**config.mk**
```make
export PLATFORM = asap7
export DESIGN_NAME = time_field_counter
export DESIGN_NICKNAME = d
export VERILOG_FILES = /design/src/rtl/time_field_pkg.sv /design/src/rtl/tick_edge_sync.sv /design/src/rtl/time_field_counter.sv
export SDC_FILE = /design/constraint.sdc
export NUM_CORES = 1
export LEC_CHECK = 0
export BUFFER_PORTS_ARGS = -buffer_cell BUFx4_ASAP7_75t_R
export CAP_MARGIN = 10
export CORE_MARGIN = 2
export CORE_UTILIZATION = 45
export CORNER = WC
export CTS_BUF_LIST = BUFx16f_ASAP7_75t_R
export DETAILED_ROUTE_END_ITERATION = 7
export PLACE_DENSITY = 0.68
export SLEW_MARGIN = 20
export SYNTH_ARGS = -nofsm -noshare
export SYNTH_HDL_FRONTEND = slang
export SYNTH_SLANG_ARGS = --single-unit
```
**constraint.sdc**
```tcl
# times in ps, capacitances in fF
create_clock -name clk -period 815 [get_ports clk]
set_input_delay 0 -clock clk [delete_from_list [all_inputs] [get_ports clk]]
set_output_delay 0 -clock clk [all_outputs]
set_load 5 [all_outputs]
```
**src/rtl/time_field_pkg.sv**
```systemverilog
// Shared encodings for the clock-chip time-field counters: mode codes, FSM states and field moduli.
package time_field_pkg;

    localparam logic [1:0] MODE_RUN    = 2'b00;
    localparam logic [1:0] MODE_EDIT_A = 2'b01;
    localparam logic [1:0] MODE_EDIT_B = 2'b10;
    localparam logic [1:0] MODE_COMMIT = 2'b11;

    typedef enum logic [1:0] {
        S_RUN  = 2'b00,
        S_EDIT = 2'b01,
        S_HOLD = 2'b10
    } state_t;

    localparam int unsigned SEC_MOD  = 60;
    localparam int unsigned MIN_MOD  = 60;
    localparam int unsigned HOUR_MOD = 24;

    function automatic logic is_edit_mode(input logic [1:0] m);
        return (m == MODE_EDIT_A) || (m == MODE_EDIT_B);
    endfunction

endpackage

```
**src/rtl/tick_edge_sync.sv**
```systemverilog
// Synchronises an asynchronous level and emits a one-cycle pulse on each rising edge.
// Pulse appears SYNC_STAGES clocks after the input edge is first sampled.
module tick_edge_sync #(
    parameter int unsigned SYNC_STAGES = 2
) (
    input  logic clk,
    input  logic rst,
    input  logic level,
    output logic pulse
);

    logic [SYNC_STAGES-1:0] sync_q;
    logic                   prev_q;

    always_ff @(posedge clk or posedge rst) begin
        if (rst) begin
            sync_q <= '0;
            prev_q <= 1'b0;
        end else begin
            sync_q <= {sync_q[SYNC_STAGES-2:0], level};
            prev_q <= sync_q[SYNC_STAGES-1];
        end
    end

    assign pulse = sync_q[SYNC_STAGES-1] & ~prev_q;

endmodule

```
**src/rtl/time_field_counter.sv**
```systemverilog
// Modulo-MODULUS time-field counter with edit/stage/commit; chain carry_out into the next tick_in.
// Define TIME_FIELD_DOWN_EN to add the dir port (1 = count down with borrow pulse).
module time_field_counter
    import time_field_pkg::*;
#(
    parameter int unsigned WIDTH       = 6,
    parameter int unsigned MODULUS     = 24,
    parameter int unsigned INIT        = 0,
    parameter int unsigned SYNC_STAGES = 2
) (
    input  logic             clk,
    input  logic             rst,
    input  logic             tick_in,
    input  logic [1:0]       mode,
    input  logic             field_en,
    input  logic [WIDTH-1:0] set_val,
`ifdef TIME_FIELD_DOWN_EN
    input  logic             dir,
`endif
    output logic [WIDTH-1:0] count,
    output logic             carry_out,
    output logic             staged,
    output logic             set_err
);

    localparam logic [WIDTH-1:0] MAX_VAL  = WIDTH'(MODULUS - 1);
    localparam logic [WIDTH-1:0] INIT_VAL = WIDTH'(INIT);
    localparam logic [WIDTH-1:0] ONE      = WIDTH'(1);

    state_t           state_q, state_d;
    logic [WIDTH-1:0] count_q, count_d;
    logic [WIDTH-1:0] stage_q, stage_d;
    logic             staged_q, staged_d;
    logic             carry_q, carry_d;
    logic             err_q, err_d;
    logic             tick_ev;
    logic             down;
    logic             set_ok;

    tick_edge_sync #(
        .SYNC_STAGES (SYNC_STAGES)
    ) u_tick_sync (
        .clk   (clk),
        .rst   (rst),
        .level (tick_in),
        .pulse (tick_ev)
    );

`ifdef TIME_FIELD_DOWN_EN
    assign down = dir;
`else
    assign down = 1'b0;
`endif

    assign set_ok = (32'(set_val) < MODULUS);

    always_comb begin
        state_d  = state_q;
        count_d  = count_q;
        stage_d  = stage_q;
        staged_d = staged_q;
        carry_d  = 1'b0;
        err_d    = 1'b0;

        case (state_q)
            S_RUN: begin
                // Ticks only advance the field while running; wrap and borrow both pulse carry.
                if (tick_ev) begin
                    if (down) begin
                        if (count_q == '0) begin
                            count_d = MAX_VAL;
                            carry_d = 1'b1;
                        end else begin
                            count_d = count_q - ONE;
                        end
                    end else begin
                        if (count_q == MAX_VAL) begin
                            count_d = '0;
                            carry_d = 1'b1;
                        end else begin
                            count_d = count_q + ONE;
                        end
                    end
                end
                if (is_edit_mode(mode)) begin
                    state_d = S_EDIT;
                end else if (mode == MODE_COMMIT) begin
                    state_d  = S_HOLD;
                    staged_d = 1'b0;
                end
            end

            S_EDIT: begin
                if (field_en && is_edit_mode(mode)) begin
                    if (set_ok) begin
                        stage_d  = set_val;
                        staged_d = 1'b1;
                    end else begin
                        err_d = 1'b1;
                    end
                end
                if (mode == MODE_RUN) begin
                    state_d  = S_RUN;
                    staged_d = 1'b0;
                end else if (mode == MODE_COMMIT) begin
                    state_d = S_HOLD;
                    // Load happens only on this transition, so holding COMMIT cannot re-load.
                    if (field_en && staged_q) begin
                        count_d  = stage_q;
                        staged_d = 1'b0;
                    end
                end
            end

            S_HOLD: begin
                if (mode == MODE_RUN) begin
                    state_d  = S_RUN;
                    staged_d = 1'b0;
                end else if (is_edit_mode(mode)) begin
                    state_d = S_EDIT;
                end
            end

            default: begin
                state_d = S_RUN;
            end
        endcase
    end

    always_ff @(posedge clk or posedge rst) begin
        if (rst) begin
            state_q  <= S_RUN;
            count_q  <= INIT_VAL;
            stage_q  <= '0;
            staged_q <= 1'b0;
            carry_q  <= 1'b0;
            err_q    <= 1'b0;
        end else begin
            state_q  <= state_d;
            count_q  <= count_d;
            stage_q  <= stage_d;
            staged_q <= staged_d;
            carry_q  <= carry_d;
            err_q    <= err_d;
        end
    end

    assign count     = count_q;
    assign carry_out = carry_q;
    assign staged    = staged_q;
    assign set_err   = err_q;

endmodule

```
==> impl_metrics.yaml, run 1 <==
outcome:
  status: "finished clean"
critical_path:
  setup.worst_path.class: "flip-flop to flip-flop"
  critPathArrivalTime_ps: 470
  ff2ff_path_depth: 4
  path_max_fanout: 12
  regToRegEndpoint: "count[3]$_DFFE_PP0P_"
  critPathCapture: "count[3]$_DFFE_PP0P_"
  worstSetupStartpointType: "flip-flop"
  worstPathRequired_ps: 833
  r2r_slack_ps: 364
  cp-startpoint: "state_q[1]$_DFFE_PP0P_"
  worstReg2RegStart: "state_q[1]$_DFFE_PP0P_"
  endpoint_kind: "flip-flop"
sta:
  setup_tns_ps: 0
  rsz0062_at_grt: "false"
  maxSlewHeadroom_pct: 49.8
  fmax_ghz: 2.22
  finalHoldViolations: 0
  tightest_slew_ps: 161
  period_share_pct: 55.4
  fin_skew_ps: 2.02
  finalCriticalPeriod_ps: 451
  slew_violations: 0
  finalSetupViolations: 0
yosys:
  yosysMostFrequentCell: "DFFASRHQNx1"
  synth_area_per_cell_um2: 0.149
  ys_seq_elements: 20
  synthTopCellsByArea: "DFFASRHQNx1 (48%), INVx1 (5.3%), OA21x2 (5.2%)"
  ys.flop_type: "DFFASRHQNx1"
  synth-seq-area-share_pct: 48.0
  synth_largest_area_cell: "DFFASRHQNx1"
  synthTopCellsByCount: "DFFASRHQNx1 (20), INVx1 (19), OA21x2 (8), NAND2x1 (7), OR3x1 (6)"
  synth.distinct_cells: 30
  yosysWarnings: 1
  syn_area_um2: 15.8
  syn_inst: 106
  async_reset_ff_share_pct: 100
  yosys.area.top_type_share_pct: 48.0
die:
  core_um2: 33.1
  fp-row-count: 21
  initial_utilization_pct: 47.8
  die_h_um: 9.92
  die_x_um: 9.92
  boundaryPins: 21
  die_area_um2: 98.5
route:
  via_count: 1179
  vias_per_cell: 5.98
  drt_iter0_drc: 13
  routedLengthm2_um: 119
  routed_wl_um: 306
  wire_per_inst_um: 1.55
  wl_m4_um: 29
  drt_pass1_iterations: 3
  drc_errors: 0
  wl_m3_um: 146
  postRouteAntennaNets: 0
place:
  place.gp.congestion: 0.508
  dp_hpwl_um: 236
  dp_cells: 184
  portBuffers: 20
power_and_ir_drop:
  seq_power_share_pct: 35.1
  p_leak_uw: 0.208
  combPwrFrac_pct: 36.0
  peakVddDrop_mv: 4.16
  powerDensity_nw_per_um2: 4760
  switchingPower_uw: 34.5
  pwr-share-clk_pct: 28.9
  intPower_uw: 66.3
  sw_frac_of_total_pct: 34.1
global_route:
  grt_first_pass_wirelength_um: 523
  grt_usage_pct: 4.04
  grt_max_degree: 13
  grt_pass1_vias: 1089
  overflow: 0
clock_tree:
  cts_tree: "done"
  hold_buffers: 9
  clkTransAtPathRegs_ps: 15
  cts_made_buffers: 3
  clockBufferDepth: 2
  root_buffer: "BUFx16f"
  clk_latency_ps: 51
  post_cts_resized: 0
  htree_levels: 1
  cts_setup_buffers: 0
  cts.sinks: 20
final_layout:
  syn2layout_area_growth_pct: 34.4
  fill_cells: 176
  fin_cells: 197
  multi_input_area_um2: 6.66
  fin_nets: 168
  drive_above_1_share_pct: 36.1
  antenna_cells: 0
  ff_latch_area_um2: 7.58
job:
  drv_cap: 0
worst_hold_path:
  hold_path.class: "input pin to async pin"
-- through the flow --
stage / hold WS (ps) / instance area, µm² / total power (µW) / setup WS [ps] / util [%]
3_3_place_gp: 18.8 / 19.3 / 71.3 / 382 / 58.4
4_1_cts: 5.20 / 21.2 / 102 / 369 / 64.2
2_1_floorplan: -18.9 / 16.6 / 62.2 / 428 / -
6_report: 5.01 / 21.2 / 101 / 364 / 64.2
5_1_grt: 5.49 / 21.2 / 104 / 349 / 64.2
3_5_place_dp: 18.9 / 19.5 / 71.5 / 372 / 59.1
-- critical path, cell delays in order, from the launching register on --
cell and delay, ps:
DFFASRHQNx1 142, INVx1 56, OR5x1 112, NAND2x1 60, AO22x1 46
-- how the worst min path moves through the flow --
stage | end | slack (ps) | cells after the start | startpoint
finish | stage_q[5]$_DFFE_PP0P_ | 5 | 3 | rst
floorplan | u_tick_sync.sync_q[0]$_DFF_PP0_ | -19 | 0 | tick_in
global route | stage_q[1]$_DFFE_PP0P_ | 5 | 3 | rst
detailed placement | u_tick_sync.sync_q[0]$_DFF_PP0_ | 19 | 1 | tick_in
global placement | u_tick_sync.sync_q[0]$_DFF_PP0_ | 19 | 1 | tick_in
CTS | stage_q[3]$_DFFE_PP0P_ | 5 | 3 | rst
-- layout make-up --
class | instances | area share (%)
clock buffer | 3 | 4.53
inverter | 20 | 4.33
timing repair buffer | 31 | 13.8
tap | 42 | 5.77
clock inverter | 1 | 0.343
sequential | 20 | 35.7
tie | 20 | 4.12
multi-input combinational | 60 | 31.4
-- sequential cells by signal, indices dropped and copies added, names as in the netlist --
| register | count |
|---|---|
| u_tick_sync.sync_q | 2 |
| staged | 1 |
| stage_q | 6 |
| carry_out | 1 |
| set_err | 1 |
| state_q | 2 |
| count | 6 |
| u_tick_sync.prev_q | 1 |
-- cell families after synthesis --
family | synth area share (%)
AND/OR/NAND/NOR | 18.0
flip-flops | 48.0
buffers and inverters | 9.51
other | 0.277
AO/OA/AOI/OAI | 22.2
XOR/XNOR | 2.03
-- metal layers --
layer  part of all wire (%)  up-vias  track usage, %
M1                        -      447               -
M2                       39      645            9.23
M3                       48       73            7.42
M4                      9.5       14            1.84
M5                      3.6        0            1.33
M6                        0        0               0
M7                        0        -               0
-- power by group through the flow --
| stage | Combinational, µW | Clock, µW | Sequential, µW |
|---|---|---|---|
| floorplan | 27.7 | 0 | 34.5 |
| global placement | 35.5 | 0 | 35.7 |
| detailed placement | 35.8 | 0 | 35.7 |
| CTS | 36.6 | 29.7 | 35.4 |
| global route | 38.0 | 30.4 | 35.9 |
| finish | 36.3 | 29.2 | 35.4 |
-- cells in the final DEF (no fill, tap or decap) --
cell type,instances
DFFASRHQNx1,20
TIEHIx1,20
BUFx4,20
INVx1,19
BUFx2,9
OA21x2,8
NAND2x1,7
OR3x1,6
AO22x1,4
AOI22x1,4
OA211x2,4
AO32x1,3
BUFx16f,3
AO21x1,2
OR5x1,2
OR4x1,2
AND2x2,2
OR2x2,2
AND3x1,2
AND4x1,2
BUFx4f,2
XNOR2x2,1
INVx4,1
NAND2x2,1
AOI21x1,1
NOR3x1,1
OAI22x1,1
XOR2x2,1
AND4x2,1
OAI21x1,1
AOI221x1,1
AND5x1,1
INVx3,1
No activity file was read; power rests on OpenSTA's default activity.
==> inputs of run 2 (changes only) <==
==> constraint.sdc (replaced) <==
# times in ps, capacitances in fF
create_clock -name clk -period 470 [get_ports clk]
set_input_delay 0 -clock clk [delete_from_list [all_inputs] [get_ports clk]]
set_output_delay 0 -clock clk [all_outputs]
set_load 5 [all_outputs]
==> impl_metrics.yaml, run 2 (synthesized netlist as in run 1, its figures left out) <==
final_layout:
  syn2layout_area_growth_pct: 33.4
  drive_above_1_share_pct: 36.4
  postLayoutCellArea_um2: 21.1
  antenna_cells: 0
  layout_common_cells: "DFFASRHQNx1 (20), TIEHIx1 (20), BUFx4 (20)"
  multi_input_area_um2: 6.66
  fill_cells: 186
  ff_latch_area_um2: 7.58
  fin_nets: 167
clock_tree:
  htree_levels: 1
  cts_made_buffers: 3
  clockBufferDepth: 2
  post_cts_resized: 0
  cts_tree: "done"
  clk_latency_ps: 50
  clkTransAtPathRegs_ps: 14
  root_buffer: "BUFx16f"
  cts_setup_buffers: 0
  hold_buffers: 8
  cts.sinks: 20
global_route:
  overflow: 0
  grt_usage_pct: 4.01
  grt_first_pass_wirelength_um: 522
  grt_max_degree: 21
  grt_pass1_vias: 1075
die:
  die_area_um2: 98.5
  die_h_um: 9.92
  initial_utilization_pct: 47.8
  boundaryPins: 21
  die_x_um: 9.92
  core_um2: 33.1
  fp-row-count: 21
critical_path:
  critPathArrivalTime_ps: 406
  critPathSlowestCell: "DFFASRHQNx1"
  crit_chain: "INVx4 -> OR4x1 -> NAND2x1 -> AO22x1"
  setup.worst_path.class: "flip-flop to flip-flop"
  endpoint_kind: "flip-flop"
  timing.critical_path.buf_inv: 1
  worstPathRequired_ps: 488
  worstSetupStartpointType: "flip-flop"
  path_max_fanout: 8
  path_delay_family: "simple AND/OR/NAND/NOR gates"
  slowest_delay_ps: 129
route:
  drt_pass1_iterations: 2
  routed_wl_um: 313
  via_count: 1174
  wire_per_inst_um: 1.60
  vias_per_cell: 5.99
  drc_errors: 0
  postRouteAntennaNets: 0
  drt_iter0_drc: 12
place:
  place.gp.congestion: 0.503
  dp_hpwl_um: 235
  portBuffers: 20
  post_dp_cell_area_um2: 19.4
job:
  drv_cap: 0
sta:
  finalCriticalPeriod_ps: 388
  finalSetupViolations: 0
  setup_tns_ps: 0
  holdWs_ps: 16.8
  rsz0062_at_grt: "false"
  period_share_pct: 82.6
  maxSlewHeadroom_pct: 49.6
  finalHoldViolations: 0
  fmax_ghz: 2.58
  slew_violations: 0
  tightest_slew_ps: 161
  fin_skew_ps: 1.92
power_and_ir_drop:
  sw_frac_of_total_pct: 34.2
  switchingPower_uw: 59.6
  intPower_uw: 114
  p_leak_uw: 0.205
  combPwrFrac_pct: 36.1
  peakVddDrop_mv: 4.57
  powerDensity_nw_per_um2: 8270
  seq_power_share_pct: 35.1
  pwr-share-clk_pct: 28.8
outcome:
  status: "finished clean"
worst_hold_path:
  hold_path.class: "input pin to flip-flop"
-- run 2: changes by cell type in the layout (fill, tap and decap cells not counted) --
| cell | change |
|---|---|
| BUFx4f | -2 |
| INVx1 | -1 |
| BUFx2 | +1 |
| INVx3 | -1 |
| INVx2 | +2 |
-- run 2: final cells by class --
type	count	share of cell area, %
clock buffers	3	4.57
clock inverters	1	0.277
inverters	20	4.43
multi-input cells	60	31.6
flip-flops and latches	20	36.0
well taps	42	5.81
tie cells	20	4.15
repair buffers	30	13.1
-- run 2: power by group through the flow --
stage	sequential (µW)	clock (µW)	combinational [µW]
after floorplan	59.8	0	47.9
after global placement	61.7	0	62.2
after detailed placement	61.8	0	62.1
after CTS	61.3	50.5	63.3
after global routing	62.3	52.0	66.2
final	61.2	50.2	63.0
-- run 2: final timing paths --
kind	startpoint	to	slack, ps	cells after the start
max	state_q[0]$_DFFE_PP0P_	count[3]$_DFFE_PP0P_	82	4
min	tick_in	u_tick_sync.sync_q[0]$_DFF_PP0_	17	3
max reg2reg	state_q[0]$_DFFE_PP0P_	count[3]$_DFFE_PP0P_	82	4
min reg2reg	u_tick_sync.sync_q[0]$_DFF_PP0_	u_tick_sync.sync_q[1]$_DFF_PP0_	69	1
max in group asynchronous	rst	state_q[1]$_DFFE_PP0P_	421	3
min in group asynchronous	rst	stage_q[3]$_DFFE_PP0P_	20	3
-- run 2: metrics by stage --
step | worst slack (ps) | util (%) | cells | total power, µW
floorplan | 83.2 | - | 125 | 108
global placement | 93.0 | 58.6 | 183 | 124
detailed placement | 85.9 | 58.6 | 183 | 124
CTS | 84.1 | 63.4 | 195 | 175
global route | 73.0 | 63.7 | 196 | 180
finish | 81.8 | 63.7 | 196 | 174
-- run 2: tightest hold or removal path: cells and delay by family --
family,cells,cell delay (ps)
buffers and inverters,3,88
-- run 2: metal layers --
layer	track usage [%]	share of wire [%]	vias to the layer above	wire, µm
M7	0	0	-	0
M6	0	0	0	0
M5	1.46	4.5	0	14
M4	1.60	7.3	14	23
M3	7.95	49	62	153
M2	8.58	39	653	121
M1	-	-	445	-
==> inputs of run 3 (changes only) <==
--- a/config.mk
+++ b/config.mk
@@ -5,6 +5,7 @@
 export SDC_FILE = /design/constraint.sdc
 export NUM_CORES = 1
 export LEC_CHECK = 0
+export ABC_AREA = 1
 export BUFFER_PORTS_ARGS = -buffer_cell BUFx4_ASAP7_75t_R
 export CAP_MARGIN = 10
 export CORE_MARGIN = 2
@@ -12,7 +13,7 @@
 export CORNER = WC
 export CTS_BUF_LIST = BUFx16f_ASAP7_75t_R
 export DETAILED_ROUTE_END_ITERATION = 7
-export PLACE_DENSITY = 0.68
+export PLACE_DENSITY = 0.67
 export SLEW_MARGIN = 20
 export SYNTH_ARGS = -nofsm -noshare
 export SYNTH_HDL_FRONTEND = slang
==> constraint.sdc (replaced) <==
# times in ps, capacitances in fF
create_clock -name clk -period 371 [get_ports clk]
set_input_delay 0 -clock clk [delete_from_list [all_inputs] [get_ports clk]]
set_output_delay 0 -clock clk [all_outputs]
set_load 5 [all_outputs]
==> impl_metrics.yaml, run 3 <==
yosys:
  syn_area_um2: 18.9
  ys_seq_elements: 20
  async_reset_ff_share_pct: 100
  synth_largest_area_cell: "DFFASRHQNx1"
  synth_area_per_cell_um2: 0.137
  synth.distinct_cells: 21
  ys.flop_type: "DFFASRHQNx1"
  yosysWarnings: 1
  synthTopCellsByCount: "INVx1 (24), DFFASRHQNx1 (20), NOR2x1 (19), OAI21x1 (19), NAND2x1 (13)"
  yosys.area.top_type_share_pct: 40.2
  synthTopCellsByArea: "DFFASRHQNx1 (40%), OAI21x1 (12%), NOR2x1 (8.8%)"
  synth-seq-area-share_pct: 40.2
  yosysMostFrequentCell: "INVx1"
  syn_inst: 138
sta:
  period_share_pct: 95.2
  finalCriticalPeriod_ps: 353
  slew_violations: 0
  fmax_ghz: 2.83
  maxSlewHeadroom_pct: 52.6
  rsz0062_at_grt: "false"
  fin_skew_ps: 2.00
  finalHoldViolations: 0
  finalSetupViolations: 0
  tightest_slew_ps: 152
  setup_tns_ps: 0
route:
  drt_iter0_drc: 22
  drc_errors: 0
  via_count: 1213
  wl_m3_um: 142
  routed_wl_um: 315
  vias_per_cell: 5.10
  wire_per_inst_um: 1.32
  wl_m4_um: 20
  routedLengthm2_um: 136
  postRouteAntennaNets: 0
  drt_pass1_iterations: 2
place:
  place.gp.congestion: 0.505
  dp_cells: 227
  portBuffers: 20
  dp_hpwl_um: 270
power_and_ir_drop:
  powerDensity_nw_per_um2: 9080
  p_leak_uw: 0.233
  peakVddDrop_mv: 3.16
die:
  core_um2: 39.6
  initial_utilization_pct: 47.7
  boundaryPins: 21
  die_h_um: 10.5
  die_area_um2: 110
  fp-row-count: 23
  die_x_um: 10.5
global_route:
  grt_max_degree: 11
  grt_usage_pct: 3.76
  grt_pass1_vias: 1204
  grt_first_pass_wirelength_um: 549
  overflow: 0
clock_tree:
  cts_made_buffers: 3
  clk_latency_ps: 50
  htree_levels: 1
  root_buffer: "BUFx16f"
  cts_tree: "done"
  clkTransAtPathRegs_ps: 14
  cts.sinks: 20
  clockBufferDepth: 2
critical_path:
  setup.worst_path.class: "flip-flop to flip-flop"
  worstPathRequired_ps: 389
  r2r_slack_ps: 18
  regToRegEndpoint: "count[4]$_DFFE_PP0P_"
  worstReg2RegStart: "state_q[0]$_DFFE_PP0P_"
  critPathSlowestCell: "DFFASRHQNx1"
  path_max_fanout: 8
  ff2ff_path_depth: 5
  slowest_delay_ps: 120
  worstSetupStartpointType: "flip-flop"
  critPathArrivalTime_ps: 371
  endpoint_kind: "flip-flop"
  crit_chain: "INVx4 -> NAND3x2 -> OAI21x1 -> NOR2x1 -> AOI21x1"
final_layout:
  fin_cells: 238
  antenna_cells: 0
  drive_above_1_share_pct: 30.7
  fill_cells: 238
  layout_common_cells: "INVx1 (24), DFFASRHQNx1 (20), TIEHIx1 (20), BUFx4 (20)"
  final_common_cell: "INVx1"
  fin_nets: 206
  syn2layout_area_growth_pct: 31.2
worst_hold_path:
  hold_path.class: "input pin to async pin"
outcome:
  status: "finished clean"
job:
  drv_cap: 0
[run 3: worst max-delay path by stage]
stage | startpoint | endpoint
5_1_grt | state_q[0]$_DFFE_PP0P_ | count[4]$_DFFE_PP0P_
3_3_place_gp | state_q[0]$_DFFE_PP0P_ | count[4]$_DFFE_PP0P_
2_1_floorplan | state_q[0]$_DFFE_PP0P_ | count[4]$_DFFE_PP0P_
4_1_cts | state_q[0]$_DFFE_PP0P_ | count[4]$_DFFE_PP0P_
6_report | state_q[0]$_DFFE_PP0P_ | count[4]$_DFFE_PP0P_
3_5_place_dp | state_q[0]$_DFFE_PP0P_ | count[4]$_DFFE_PP0P_
[run 3: kinds of logic after synthesis]
kind of cell / Yosys count / synth area share, %
compound gates: 31 / 18.5
buf+inv: 34 / 10.3
flops: 20 / 40.2
simple gates: 50 / 29.1
other cells: 1 / 0.232
xor+xnor: 2 / 1.70
[run 3: what timing repair did]
action,in CTS,in global routing
setup buffers,0,0
hold buffers,8,0
resized for setup,0,0
endpoints found under the hold margin,11,0
[run 3: final cells by class]
type / count / area [µm²] / area share (%)
sequential: 20 / 7.58 / 30.6
clock buffer: 3 / 0.962 / 3.88
tie: 20 / 0.875 / 3.53
tap: 46 / 1.34 / 5.41
inverter: 32 / 1.55 / 6.24
timing repair buffer: 34 / 3.16 / 12.8
multi-input combinational: 83 / 9.30 / 37.6
[run 3: critical path, delay by kind of cell, from the launching register on]
family / cells / cell delay [ps]
AND/OR/NAND/NOR: 2 / 65
AO/OA/AOI/OAI: 2 / 102
buffers and inverters: 1 / 33
flip-flops: 1 / 120
[run 3: power breakdown]
part	leakage [µW]	total [µW]	switching, µW	internal [µW]
logic	0.167	95.0	55.6	39.2
registers	0.0448	68.5	10.7	57.7
clock network	0.0212	61.5	17.8	43.7
[run 3: per-stage QoR]
stage	setup WS [ps]	hold WS [ps]	instance area [µm²]	power, µW	utilization, %
6_report	17.8	12.2	24.8	225	62.6
5_1_grt	2.84	12.3	24.8	233	62.6
4_1_cts	14.8	11.6	24.8	227	62.6
3_5_place_dp	14.4	18.8	23.2	164	58.7
3_3_place_gp	21.3	18.5	23.0	162	58.1
2_1_floorplan	36.1	-18.9	19.7	141	-
[run 3: layer usage]
layer	share of wire [%]	up-vias	global-route usage, %
M1	-	507	-
M2	43	648	8.31
M3	45	46	6.95
M4	6.3	12	1.53
M5	4.8	0	1.61
M6	0	0	0
M7	0	-	0
